**src/rtl/ucie_sb_serializer.sv**
```systemverilog
// ucie_sb_serializer: UCIe sideband TX serializer.
// Takes one PKT_W-bit packet per valid/ready handshake, shifts it out LSB
// first on SBTX_DATA with a gated SBTX_CLK (1 UI = 2 clk cycles), then holds
// both pins low for 2*GAP_UI clk cycles before accepting the next packet.
// Optional feature macro: UCIE_SB_SER_PKT_CNT_EN adds a 16-bit wrapping
// count of fully sent packets on output pkt_cnt.
module ucie_sb_serializer #(
    parameter int unsigned PKT_W  = 64,
    parameter int unsigned GAP_UI = 32
) (
    input  logic             clk,
    input  logic             reset_n,
    input  logic [PKT_W-1:0] pkt_data,
    input  logic             pkt_valid,
    output logic             pkt_ready,
    output logic             SBTX_CLK,
    output logic             SBTX_DATA,
    output logic             busy
`ifdef UCIE_SB_SER_PKT_CNT_EN
    ,
    output logic [15:0]      pkt_cnt
`endif
);

    localparam int unsigned BIT_W = $clog2(PKT_W);
    localparam int unsigned GAP_W = $clog2(2 * GAP_UI + 1);

    localparam logic [BIT_W-1:0] LAST_BIT = BIT_W'(PKT_W - 1);
    localparam logic [GAP_W-1:0] LAST_GAP = GAP_W'(2 * GAP_UI - 1);

    localparam logic [1:0] ST_IDLE  = 2'd0;
    localparam logic [1:0] ST_SHIFT = 2'd1;
    localparam logic [1:0] ST_GAP   = 2'd2;

    logic [1:0]       r_state;
    logic [1:0]       w_state_nxt;
    // Bit 0 of the packet goes straight to the pin; the rest wait here.
    logic [PKT_W-2:0] r_sr;
    logic [BIT_W-1:0] r_bit_cnt;
    logic             r_phase;
    logic [GAP_W-1:0] r_gap_cnt;
    logic             r_sbtx_clk;
    logic             r_sbtx_data;

    logic w_shift_done;
    logic w_gap_done;

    assign w_shift_done = (r_state == ST_SHIFT) && r_phase && (r_bit_cnt == LAST_BIT);
    assign w_gap_done   = (r_state == ST_GAP) && (r_gap_cnt == LAST_GAP);

    assign pkt_ready = (r_state == ST_IDLE);
    assign busy      = (r_state == ST_SHIFT) || (r_state == ST_GAP);
    assign SBTX_CLK  = r_sbtx_clk;
    assign SBTX_DATA = r_sbtx_data;

    // State register.
    always_ff @(posedge clk or negedge reset_n) begin
        if (!reset_n) begin
            r_state <= ST_IDLE;
        end else begin
            r_state <= w_state_nxt;
        end
    end

    // Next-state decode.
    always_comb begin
        w_state_nxt = r_state;
        case (r_state)
            ST_IDLE:  if (pkt_valid)    w_state_nxt = ST_SHIFT;
            ST_SHIFT: if (w_shift_done) w_state_nxt = ST_GAP;
            ST_GAP:   if (w_gap_done)   w_state_nxt = ST_IDLE;
            default:                    w_state_nxt = ST_IDLE;
        endcase
    end

    // Shift datapath, UI phase and counters; pins are driven from flops only.
    always_ff @(posedge clk or negedge reset_n) begin
        if (!reset_n) begin
            r_sr        <= '0;
            r_bit_cnt   <= '0;
            r_phase     <= 1'b0;
            r_gap_cnt   <= '0;
            r_sbtx_clk  <= 1'b0;
            r_sbtx_data <= 1'b0;
        end else begin
            case (r_state)
                ST_IDLE: begin
                    if (pkt_valid) begin
                        r_sr        <= pkt_data[PKT_W-1:1];
                        r_sbtx_data <= pkt_data[0];
                        r_sbtx_clk  <= 1'b0;
                        r_bit_cnt   <= '0;
                        r_phase     <= 1'b0;
                        r_gap_cnt   <= '0;
                    end
                end
                ST_SHIFT: begin
                    if (!r_phase) begin
                        r_phase    <= 1'b1;
                        r_sbtx_clk <= 1'b1;
                    end else begin
                        r_phase    <= 1'b0;
                        r_sbtx_clk <= 1'b0;
                        if (r_bit_cnt == LAST_BIT) begin
                            r_sbtx_data <= 1'b0;
                            r_gap_cnt   <= '0;
                        end else begin
                            r_bit_cnt   <= r_bit_cnt + BIT_W'(1);
                            r_sbtx_data <= r_sr[0];
                            r_sr        <= r_sr >> 1;
                        end
                    end
                end
                ST_GAP: begin
                    r_sbtx_clk  <= 1'b0;
                    r_sbtx_data <= 1'b0;
                    r_gap_cnt   <= w_gap_done ? '0 : (r_gap_cnt + GAP_W'(1));
                end
                default: begin
                    r_sbtx_clk  <= 1'b0;
                    r_sbtx_data <= 1'b0;
                end
            endcase
        end
    end

`ifdef UCIE_SB_SER_PKT_CNT_EN
    logic [15:0] r_pkt_cnt;

    assign pkt_cnt = r_pkt_cnt;

    // Count packets whose gap completed; reset-aborted packets never get here.
    always_ff @(posedge clk or negedge reset_n) begin
        if (!reset_n) begin
            r_pkt_cnt <= 16'h0000;
        end else if (w_gap_done) begin
            r_pkt_cnt <= r_pkt_cnt + 16'h0001;
        end
    end
`endif

endmodule

```
**config.mk**
```make
export PLATFORM = ihp-sg13g2
export DESIGN_NAME = ucie_sb_serializer
export DESIGN_NICKNAME = d
export VERILOG_FILES = /design/src/rtl/ucie_sb_serializer.sv
export SDC_FILE = /design/constraint.sdc
export NUM_CORES = 1
export LEC_CHECK = 0
export BUFFER_PORTS_ARGS = -buffer_cell sg13g2_buf_1
export CAP_MARGIN = 0
export CORE_MARGIN = 20
export CORE_UTILIZATION = 48
export CTS_CLUSTER_DIAMETER = 50
export DETAILED_ROUTE_END_ITERATION = 10
export PLACE_DENSITY = 0.81
export SYNTH_ARGS = -nofsm -noshare
export SYNTH_HDL_FRONTEND = slang
export SYNTH_SLANG_ARGS = --single-unit
```
**constraint.sdc**
```tcl
create_clock -name clk -period 1.35 [get_ports clk]
set_clock_uncertainty 0.05 [all_clocks]
set_input_delay 0 -clock clk [delete_from_list [all_inputs] [get_ports clk]]
set_output_delay 0 -clock clk [all_outputs]
set_load 0.1 [all_outputs]
```
== After elaboration in Yosys (flattened, before gate mapping) ==
Index checks and enable logic that the tools add are counted.

* Register bits: 81
* Input port bits: 67
* Output and inout bits: 4
* Word-level logic and storage cells: 56

* $add $sub $neg: 2
* Equal/unequal tests: 10
* Multiplexer cells: 25
* Reduce and logical (&&, ||, !) cells: 12

{| class="wikitable"
|+ Operators by type and width
! cell !! number
|-
| two-way mux 63 bit || 3
|-
| one-hot mux 63 bit (2 select lines) || 1
|-
| two-way mux 7 bit || 4
|-
| one-hot mux 7 bit (3 select lines) || 1
|-
| two-way mux 6 bit || 3
|-
| one-hot mux 6 bit (2 select lines) || 1
|-
| != test 2 bit (second input constant) || 5
|-
| AND reduction 4 bit || 2
|-
| adder 7 x 1 -> 7 bit (second input constant) || 1
|-
| equality test 7 x 6 -> 1 bit (second input constant) || 1
|-
| adder 6 x 1 -> 6 bit (second input constant) || 1
|-
| equality test 6 bit (second input constant) || 1
|-
| two-way mux 2 bit || 3
|-
| one-hot mux 1 bit (2 select lines) || 3
|-
| one-hot mux 2 bit (3 select lines) || 1
|-
| two-way mux 1 bit || 5
|-
| AND reduction 2 bit || 2
|-
| logical AND 1 bit || 3
|-
| AND reduction 3 bit || 1
|-
| nonzero test 3 bit || 1
|-
| equality test 2 x 1 -> 1 bit (second input constant) || 1
|-
| equality test 2 bit (second input constant) || 1
|-
| zero test 2 bit || 1
|-
| != test 2 x 1 -> 1 bit (second input constant) || 1
|-
| 2 further kinds || 2
|}

== Depth between registers and ports, before layout ==
Gate-level depths: netlist (run 1).

* Depth after elaboration: 5
* Gate-level depth with buffers: 7
* Gate-level depth less buffers: 4

== Least setup slack after synthesis (run 1) ==
Ideal clock, no wire load.

* Kind: register to register
* Start point: register r_state[1]
* End point: register r_gap_cnt[6]
* Library setup time: 118 ps
* Arrival time: 1289 ps
* Data required time: 1182 ps
* Slack: -107 ps
* Stages on the path, launching flop included: 5
* Path buffers: 1
* Period minus slack after synthesis: 1457 ps
* Path through: dfrbpq_1 > buf_1 > nor2_1 > nand2_1 > and4_1

* Elaborated cells on any way between the ends: 11
* Those cells by class: 5 x eq/ne; 2 x mux; 4 x reduce/logical

{| class="wikitable"
|+ RTL lines
! element !! RTL line !! text
|-
| from (decl) || 35 || <nowiki>logic [1:0] r_state;</nowiki>
|-
| from (signal assigned) || 61 || <nowiki>r_state <= w_state_nxt;</nowiki>
|-
| zero test 2 bit (*) || - ||
|-
| named net pkt_ready || 15 || <nowiki>output logic pkt_ready,</nowiki>
|-
| != test 2 bit (no source line) / nonzero test 3 bit (equally long branches) || - ||
|-
| AND reduction 4 bit (no source line) || - ||
|-
| to (signal assigned) || 117 || <nowiki>r_gap_cnt <= w_gap_done ? '0 : (r_gap_cnt + GAP_W'(1));</nowiki>
|-
| to (decl) || 41 || <nowiki>logic [GAP_W-1:0] r_gap_cnt;</nowiki>
|}

The timed path passes the listed nets; every way through them passes the cells marked *.
A chain may end at the register's enable or synchronous reset.

== Final worst setup path (run 1) ==
* Start point: register r_bit_cnt[3]
* End point: register r_sr[33]

* Longest elaborated chain between the ends: 3

{| class="wikitable"
|+ RTL lines
! element !! RTL line !! text
|-
| from (decl) || 39 || <nowiki>logic [BIT_W-1:0] r_bit_cnt;</nowiki>
|-
| from (signal assigned) || 108 || <nowiki>r_bit_cnt <= r_bit_cnt + BIT_W'(1);</nowiki>
|-
| equality test 6 bit || 104 || <nowiki>if (r_bit_cnt == LAST_BIT) begin</nowiki>
|-
| != test 2 bit (no source line) || - ||
|-
| AND reduction 4 bit (no source line) || - ||
|-
| to (signal assigned) || 89 || <nowiki>r_sr <= pkt_data[PKT_W-1:1];</nowiki>
|-
| to (signal assigned) || 110 || <nowiki>r_sr <= r_sr >> 1;</nowiki>
|-
| to (decl) || 38 || <nowiki>logic [PKT_W-2:0] r_sr;</nowiki>
|}

Every way passes these cells.

==> results by group, run 1 <==
Power
  – Maximum VDD drop: 21.89 mV
  – Seq pwr share: 48.9%
  – Power per cell area: roughly 1100 mW/mm2
  – Power share of the clock group: 14.8%
  – Internal power contribution: 8.169 mW
  – Net switching power: 2.541 mW
  – Leakage power total: 426.2 nW
  – Logic pwr share: 36.3%
  – Proportion of total power due to net switching: 23.72%

Drt
  – Count of vias placed by the detailed router: 3031
  – Average wire per cell in the routed design: 26.55 um
  – Number of search-and-repair iterations in the first detailed-routing pass: 4
  – Final wirelength: 13830 um
  – Routed wl Metal3: between 5000 and 6000 um
  – Sum of Metal4 wire segment lengths after detailed routing: between 150 and 200 um
  – Routed length on Metal2: around 7800 um
  – Number of remaining DRC errors: 0
  – Via density per instance: 5.818
  – Antenna viol nets, final: 0
  – Detailed Route Iter0 Violations: 119

Yosys
  – Cell count after synthesis: 320
  – Number of synthesized register bits: 81
  – Synth warn: 1
  – Number of nets produced by synthesis: 387
  – Cell Area, Synth: 0.007513 mm2
  – Sequential area share after synthesis: 52.81%
  – Proportion of netlist area held by the largest area contributor: 52.81%
  – Distinct cells, synth: 26
  – Largest cells by area after synthesis: dfrbpq_1 53%, mux2_1 29%, buf_16 3.6%, o21ai_1 1.7%, nand4_1 1.3%
  – Most area-hungry cell type in the Yosys netlist: dfrbpq_1
  – Mean cell area of the mapped netlist: 23.48 um2

Global route
  – Overall track demand over capacity in global routing: 7.171%
  – Largest net degree at the start of global routing: 17
  – Global route overflow: 0
  – Antenna violations before repair: 0
  – Number of global-route vias before repair: 3320
  – Wire length of the first global-routing pass: 21950 um

Final layout
  – Final instance count without filler cells: 521
  – Commonest non-fill, non-tap cell in the layout: mux2_1
  – Area growth syn-to-layout: 27.96%
  – Fraction of layout instances using a drive strength above 1: under 10%
  – Diode count: 0
  – Post-layout util: 63.69%
  – Number of nets in the layout: 575
  – Leading cell types in the layout, fill and taps excluded: 120 x mux2_1, 102 x buf_1, 81 x dfrbpq_1

Timing
  – Shortest clock period the worst path allows after layout: 1.281 ns
  – Setup violation total in the final timing report: 0
  – Number of max-fanout violations in the final report: 1
  – Transition time at the pin with the least slew margin: 0.4323 ns
  – Setup repair after global routing missed its margin: false
  – Final total negative setup slack: 0 ns
  – Slew Limit Headroom: 82.76%
  – Number of endpoints with negative hold slack in the final report: 0
  – Peak clock frequency supported by timing: 0.7807 GHz
  – Max-slew violations: 0
  – Final period utilization: 94.89%

Floorplanning
  – Top-level I/O count: 71
  – Overall die height: 165.1 um
  – Initial core utilization: 49.77%
  – Tap cell count: 0
  – Die outline width: between 150 and 200 um
  – DIE AREA: ~0.027 mm2
  – Number of rows created at floorplan: 32
  – Area of the placeable core: between 0.015 and 0.02 mm2

Critical path
  – Worst Path Class, Setup: reg -> reg
  – Data required time at the worst endpoint: 1.51 ns
  – Flop2flop setup slack: 0.07 ns
  – Largest driver fanout on the critical path: 8
  – Category of the worst setup path capture point: flip-flop
  – Startpoint type of the worst setup path: flip-flop
  – Crit path DAT: ~1.4 ns

Clock network
  – TritonCTS clock tree: done
  – Num CTS Buffers: 17
  – Root buffer cell: buf_4
  – CTS max path bufs: 2
  – TritonCTS sink count: 81
  – H-Tree Level Count: 4
  – Worst-skew pair later-pin latency: 0.33 ns
  – Clock transition at the register clock pins on the worst setup and hold paths after CTS: 0.04 ns

Place
  – Hpwl dp: 9708 um
  – Count of input and output buffers: 70
  – Placed cells: 421
  – Global placer's final weighted congestion: 0.5190

Min path
  – Path category of the worst min-delay check: in -> async

Outcome
  – Violations in the final reports: fanout limit
  – Outcome: finished, violations left

Job
  – MaxCap Viol Count: 0
[sequential cells by signal, summed over array words and instances (netlist names)]
register   flops
SBTX_CLK       1
SBTX_DATA      1
r_phase        1
r_bit_cnt      6
r_state        2
r_sr          63
r_gap_cnt      7
[worst max-delay path, cell delays in order (launching register included)]
cell	delay (ns)
dfrbpq_1	0.23
and3_2	0.19
nand3_1	0.15
and2_1	0.14
buf_4	0.10
buf_2	0.14
mux2_1	0.16
[power by group through the flow]
stage | sequential [mW] | combinational, mW | clock [mW]
detailed placement | 5.27 | 3.77 | 0
floorplan | 5.22 | 3.55 | 0
CTS | 5.25 | 3.90 | 1.62
finish | 5.24 | 3.89 | 1.58
global route | 5.33 | 4.19 | 1.71
global placement | 5.24 | 3.62 | 0
[metrics by stage]
stage | cell area, um2 | power (mW) | setup slack [ns] | hold slack [ns]
floorplan | 7517 | 8.766 | 0.1807 | 0.02928
global placement | 8047 | 8.857 | 0.1251 | 0.1344
detailed placement | 8047 | 9.040 | 0.04859 | 0.1448
CTS | 9598 | 10.76 | 0.03990 | 0.05699
global route | 9615 | 11.23 | 0.003982 | 0.07838
finish | 9615 | 10.71 | 0.06904 | 0.07390
[Yosys cell counts]
cell and n:
buf_16 6, and3_1 1, buf_4 1, nand2_1 12, a21oi_1 6, and2_1 1, buf_8 3, or3_2 1
nor3_1 4, a221oi_1 4, o21ai_1 14, buf_2 1, buf_1 8, inv_1 14, nand4_1 9, dfrbpq_1 81
mux2_1 120, and3_2 1, nand2b_1 4, nand3b_1 2, nor2_1 7, a22oi_1 5, and4_1 2, nand3_1 8
nor2b_1 1, mux2_2 4
[final timing paths]
check	startpoint	endpoint	depth (start not counted)
hold reg to reg	r_bit_cnt[2]	r_bit_cnt[2]	2
min in group clk	r_bit_cnt[2]	r_bit_cnt[2]	2
setup / recovery	r_bit_cnt[3]	r_sr[33]	6
hold / removal	reset_n	r_sr[42]	2
max in group asynchronous	reset_n	r_sr[59]	3
setup reg to reg	r_bit_cnt[3]	r_sr[33]	6
[area by class of cell]
class,instances,area [um2]
Inverter,14,76.20
Timing Repair Buffer,188,2048
Fill cell,683,5481
Clock buffer,17,391.9
Clock inverter,15,81.65
Sequential cell,81,3968
Multi-Input combinational cell,206,3048
[metal layers]
| metal | vias to the layer above | GRT usage (%) | share of wire, % |
|---|---|---|---|
| Metal1 | 1619 | - | - |
| Metal2 | 1381 | 18.59 | 56 |
| Metal3 | 31 | 10.90 | 43 |
| Metal4 | 0 | 0.06754 | 1.3 |
| Metal5 | - | 0 | 0 |
[kinds of logic (layout without fill, tap and decap cells)]
kind of cell           after synthesis  after routing  share of synthesized area (%)
AO/OA/AOI/OAI                       29             29                          3.910
buffers and inverters               33            234                          6.665
flip-flops                          81             81                          52.81
multiplexers                       124            124                          30.04
AND/OR/NAND/NOR                     53             53                          6.569
[repair_timing]
| item | CTS | global route |
|---|---|---|
| gates resized for setup | 0 | 1 |
| setup buffers | 0 | 2 |
| endpoints found under the hold margin | 65 | 0 |
| setup endpoints to repair | 0 | 15 |
| hold buffers | 66 | 0 |
(Power assumes the default switching activity.)
==> run 2, diff against run 1 <==
PLACE_DENSITY = 0.8   (was 0.81)
==> results by group, run 2 (synthesized netlist as in run 1, its figures left out) <==
Outcome
  – Outcome: finished, violations left
  – Violations in the final reports: fanout limit

Clock network
  – H-Tree Level Count: 4 (unchanged)
  – TritonCTS clock tree: done
  – Number of setup buffers added after CTS: 0 (unchanged)
  – Worst-skew pair later-pin latency: 0.33 ns (about the same)
  – Clock transition at the register clock pins on the worst setup and hold paths after CTS: 0.04 ns (about the same)
  – CTS max path bufs: 2 (unchanged)
  – Root buffer cell: buf_4
  – Num CTS Buffers: 17 (unchanged)
  – TritonCTS sink count: 81 (unchanged)

Timing
  – Transition time at the pin with the least slew margin: 0.4300 ns (-0.002324 ns)
  – Max-slew violations: 0 (unchanged)
  – Number of endpoints with negative hold slack in the final report: 0 (unchanged)
  – Final total negative setup slack: 0 ns (unchanged)
  – Peak clock frequency supported by timing: 0.7719 GHz (-1.1%)
  – Setup repair after global routing missed its margin: false
  – Number of max-fanout violations in the final report: 1 (unchanged)
  – Shortest clock period the worst path allows after layout: 1.295 ns (+0.01453 ns)
  – Final period utilization: 95.96% (+1.1 points)
  – Slew Limit Headroom: 82.85% (+0.093 points)
  – Setup violation total in the final timing report: 0 (unchanged)

Critical path
  – Number of cells on the critical path: 6 (unchanged)
  – Cell breakdown of the critical path: and3_1 -> nand3_1 -> and2_1 -> buf_4 -> buf_1 -> mux2_1
  – Top Family by Delay on Critical Path: simple AND/OR/NAND/NOR gates
  – Startpoint type of the worst setup path: flip-flop
  – Crit path DAT: 1.46 ns (+0.02 ns)
  – Critical Path Max Stage Delay: 0.23 ns (about the same)
  – Category of the worst setup path capture point: flip-flop
  – Worst path bufs/invs: 2 (unchanged)
  – Flop2flop setup slack: 0.05 ns (about the same)
  – Worst Path Class, Setup: reg -> reg
  – Slowest library cell on the worst path: dfrbpq_1
  – Largest driver fanout on the critical path: 7 (-1)
  – Worst Reg-to-Reg Cells: 6 (unchanged)
  – Data required time at the worst endpoint: 1.51 ns (about the same)

Final layout
  – Top reg by flops: r_sr
  – Number of flip-flops under the largest register name: 63 (unchanged)
  – Fraction of layout instances using a drive strength above 1: 8.301% (-0.14 points)
  – Number of nets in the layout: 572 (-0.52%)
  – Commonest non-fill, non-tap cell in the layout: mux2_1
  – Post-layout util: 63.62% (-0.072 points)
  – Area growth syn-to-layout: 27.82%
  – Top flop regs: r_sr: 63 flops, r_gap_cnt: 7 flops, r_bit_cnt: 6 flops
  – Diode count: 0 (unchanged)
  – Leading cell types in the layout, fill and taps excluded: 120 x mux2_1, 101 x buf_1, 81 x dfrbpq_1

Power
  – Maximum VDD drop: 14.63 mV (-33%)
  – Power per cell area: 1114 mW/mm2 (about the same)
  – Leakage power total: 427.7 nW (+0.34%)

Drt
  – Count of vias placed by the detailed router: 3082 (+1.7%)
  – Detailed Route Iter0 Violations: 94 (-21%)
  – Antenna viol nets, final: 0 (unchanged)
  – Sum of Metal4 wire segment lengths after detailed routing: 356 um (+100%)
  – Number of remaining DRC errors: 0 (unchanged)
  – Routed wl Metal3: 6122 um (+3.9%)
  – Number of search-and-repair iterations in the first detailed-routing pass: 4 (unchanged)
  – Routed length on Metal2: 7816 um (+0.72%)
  – Top layer in use: Metal4
  – Via density per instance: 5.950 (+2.3%)
  – Average wire per cell in the routed design: 27.59 um (+3.9%)
  – Final wirelength: 14290 um (+3.3%)

Place
  – Hpwl dp: 9715 um (about the same)
  – Global placer's final weighted congestion: 0.5291 (+1.9%)
  – Count of input and output buffers: 70 (unchanged)

Global route
  – Number of global-route vias before repair: 3466 (+4.4%)
  – Antenna violations before repair: 0 (unchanged)
  – Overall track demand over capacity in global routing: 7.419% (+0.25 points)
  – Wire length of the first global-routing pass: 22510 um (+2.6%)
  – Global route overflow: 0 (unchanged)
  – Largest net degree at the start of global routing: 17 (unchanged)

Floorplanning
  – Initial core utilization: 49.77% (unchanged)
  – Overall die height: 165.1 um (unchanged)
  – Number of rows created at floorplan: 32 (unchanged)
  – Die outline width: 165.1 um (unchanged)
  – Area of the placeable core: 0.01510 mm2 (unchanged)
  – Top-level I/O count: 71 (unchanged)
  – DIE AREA: 0.02726 mm2 (unchanged)
  – Tap cell count: 0 (unchanged)

Job
  – MaxCap Viol Count: 0 (unchanged)

Min path
  – Number of cells on the worst hold path: 3
  – Path category of the worst min-delay check: in -> reg
run 2: area by class of cell:
| cell class | count | area [um2] |
|---|---|---|
| multi-input cells | 206 | 3052 |
| fillers | 689 | 5492 |
| clock inverters | 15 | 81.65 |
| inverters | 14 | 76.20 |
| flip-flops and latches | 81 | 3968 |
| repair buffers | 185 | 2034 |
| clock buffers | 17 | 391.9 |
run 2: tightest hold or removal path: cells and delay by family:
family / cells / cell delay, ns
AOI/OAI and AO/OA: 1 / 0.11
buffers and inverters: 2 / 0.24
run 2: power by group:
part | internal [mW] | switching [mW] | total [mW]
sequential | 4.84 | 0.390 | 5.23
clock | 0.926 | 0.653 | 1.58
combinational | 2.40 | 1.50 | 3.90
total | 8.16 | 2.54 | 10.7
run 2: path summary, 6_finish.rpt:
path,startpoint,endpoint
max,r_bit_cnt[0],r_sr[4]
min,pkt_valid,r_bit_cnt[5]
max reg2reg,r_bit_cnt[0],r_sr[4]
min reg2reg,r_gap_cnt[6],r_gap_cnt[6]
max in group asynchronous,reset_n,r_sr[4]
min in group asynchronous,reset_n,r_sr[42]
run 2: stage by stage:
step	total power [mW]	setup slack (ns)	std cells	hold WS [ns]	area [um2]
floorplan	8.766	0.1807	320	0.02928	7517
global placement	8.844	0.1083	420	0.1352	8043
detailed placement	9.003	0.02824	420	0.1322	8043
CTS	10.71	0.02376	518	0.02148	9595
global route	11.20	0.002618	518	0.02708	9604
finish	10.70	0.05451	518	0.03749	9604
run 2: per-layer routing:
metal / vias up / global-route usage (%)
Metal1: 1609 / -
Metal2: 1416 / 18.96
Metal3: 57 / 11.36
Metal4: 0 / 0.2364
Metal5: - / 0
run 2: repair_timing:
item,in CTS,in global routing
hold endpoints to repair,68,0
resized for setup,0,4
endpoints found under the setup margin,0,15
hold buffers,66,0
==> run 3, diff against run 2 <==
clock period = 1.2 ns   (was 1.35 ns; I/O delays follow)
==> results by group, run 3 (synthesized netlist as in run 1, its figures left out) <==
Floorplanning
  – Top-level I/O count: 71 (unchanged)
  – Number of rows created at floorplan: 32 (unchanged)
  – Die outline width: 165.1 um (unchanged)
  – Area of the placeable core: 0.01510 mm2 (unchanged)
  – Overall die height: 165.1 um (unchanged)
  – Initial core utilization: 49.77% (unchanged)
  – DIE AREA: 0.02726 mm2 (unchanged)
  – Tap cell count: 0 (unchanged)

Place
  – Placed Instance Area: 0.008234 mm2 (+2.4%)
  – Placed cells: 431 (+2.6%)
  – Count of input and output buffers: 70 (unchanged)
  – Pre-CTS WS: 0.02245 ns (-0.005790 ns)
  – Global placer's final weighted congestion: 0.5326 (+0.66%)
  – Hpwl dp: 9397 um (-3.3%)

Global route
  – Global routing usage on Metal2: 17.70% (-1.3 points)
  – Metal3 capacity usage during global routing: 10.88% (-0.48 points)
  – Metal4 demand-to-capacity share in global routing: 0% (-0.24 points)
  – GR peak layer: Metal2
  – Overall track demand over capacity in global routing: 6.953% (-0.47 points)
  – Number of global-route vias before repair: 3393 (-2.1%)
  – Global route overflow: 0 (unchanged)
  – Antenna violations before repair: 0 (unchanged)
  – Wire length of the first global-routing pass: 21430 um (-4.8%)
  – Largest net degree at the start of global routing: 17 (unchanged)

Timing
  – Setup repair after global routing missed its margin: false
  – Number of endpoints with negative hold slack in the final report: 0 (unchanged)
  – Smallest setup slack after layout: 0.06301 ns (+0.008504 ns)
  – Transition time at the pin with the least slew margin: 0.4287 ns (-0.001315 ns)
  – Shortest clock period the worst path allows after layout: 1.137 ns (-0.1585 ns)
  – Final hold slack: 0.02937 ns (-0.008119 ns)
  – Slew Limit Headroom: 82.90% (about the same)
  – Final period utilization: 94.75% (-1.2 points)
  – Final total negative setup slack: 0 ns (unchanged)
  – Number of max-fanout violations in the final report: 1 (unchanged)
  – Setup violation total in the final timing report: 0 (unchanged)
  – Max-slew violations: 0 (unchanged)
  – Peak clock frequency supported by timing: 0.8795 GHz (+14%)

Drt
  – Detailed Route Iter0 Violations: 120 (+28%)
  – Via density per instance: 5.766 (-3.1%)
  – Antenna viol nets, final: 0 (unchanged)
  – Number of search-and-repair iterations in the first detailed-routing pass: 4 (unchanged)
  – Final wirelength: 13360 um (-6.5%)
  – Average wire per cell in the routed design: 25.26 um (-8.5%)
  – Count of vias placed by the detailed router: 3050 (-1.0%)
  – Number of remaining DRC errors: 0 (unchanged)

Final layout
  – Commonest non-fill, non-tap cell in the layout: mux2_1
  – Top reg by flops: r_sr
  – Number of flip-flops under the largest register name: 63 (unchanged)
  – Leading cell types in the layout, fill and taps excluded: 120 x mux2_1, 102 x buf_1, 80 x dfrbpq_1
  – Post-layout util: 65.04% (+1.4 points)
  – Area growth syn-to-layout: 30.67%
  – Diode count: 0 (unchanged)
  – Number of nets in the layout: 583 (+1.9%)
  – Top flop regs: r_sr: 63 flops, r_gap_cnt: 7 flops, r_bit_cnt: 6 flops
  – Post-route design area: 0.009818 mm2 (+2.2%)
  – Fraction of layout instances using a drive strength above 1: 10.96% (+2.7 points)
  – Final instance count without filler cells: 529 (+2.1%)

Clock network
  – Worst-skew pair later-pin latency: 0.33 ns (about the same)
  – H-Tree Level Count: 4 (unchanged)
  – Clock transition at the register clock pins on the worst setup and hold paths after CTS: 0.03 ns (about the same)
  – CTS max path bufs: 2 (unchanged)
  – TritonCTS clock tree: done
  – Num CTS Buffers: 17 (unchanged)
  – TritonCTS sink count: 81 (unchanged)
  – Root buffer cell: buf_4

Power
  – Power per cell area: 1255 mW/mm2 (+13%)
  – Overall power of the completed layout: 12.32 mW (+15%)
  – Maximum VDD drop: 14.81 mV (+1.2%)
  – Leakage power total: 423.7 nW (-0.92%)

Critical path
  – Data required time at the worst endpoint: 1.36 ns (-0.15 ns)
  – Startpoint type of the worst setup path: flip-flop
  – Category of the worst setup path capture point: flip-flop
  – Worst Path Class, Setup: reg -> reg
  – Worst Reg-to-Reg Cells: 6 (unchanged)
  – Crit path DAT: 1.30 ns (-0.16 ns)
  – Largest driver fanout on the critical path: 7 (unchanged)

Outcome
  – Outcome: finished, violations left
  – Violations in the final reports: fanout limit

Min path
  – Path category of the worst min-delay check: in -> async

Job
  – MaxCap Viol Count: 0 (unchanged)
## run 3: routing by layer
metal   part of all wire (%)  wire length, um  vias up
Metal5                     0                0        -
Metal1                     -                -     1630
Metal2                    54             7226     1379
Metal3                    44             5880       41
Metal4                   1.9              255        0
## run 3: power breakdown
group,internal (mW),switching [mW]
Combinational,2.99,1.71
Clock,1.04,0.716
Sequential,5.44,0.417
## run 3: final timing paths
path,slack [ns],startpoint,to
hold reg to reg,0.24,r_gap_cnt[6],r_gap_cnt[6]
hold / removal,0.03,reset_n,r_sr[1]
max in group asynchronous,0.80,reset_n,r_sr[57]
min in group clk,0.17,pkt_data[63],r_sr[62]
setup / recovery,0.06,r_state[0],r_sr[43]
setup reg to reg,0.06,r_state[0],r_sr[43]
## run 3: worst max-delay path, stage by stage, from the launching register on
cell      delay (ns)
dfrbpq_2        0.21
nand2b_1        0.09
a21oi_1         0.10
and2_2          0.16
buf_8           0.10
buf_2           0.12
mux2_1          0.18
## run 3: what timing repair did
action / CTS / global route
gates resized for setup: 3 / 8
endpoints found under the setup margin: 2 / 48
hold buffers: 65 / 0
setup buffers: 1 / 0
pin swaps: 0 / 0
hold endpoints to repair: 65 / 0
## run 3: area by class of cell
cell class              count  area [um2]
clock buffers              17       391.9
repair buffers            196        2234
inverters                  14       76.20
clock inverters            15       81.65
multi-input cells         206        3065
fillers                   644        5278
flip-flops and latches     81        3970
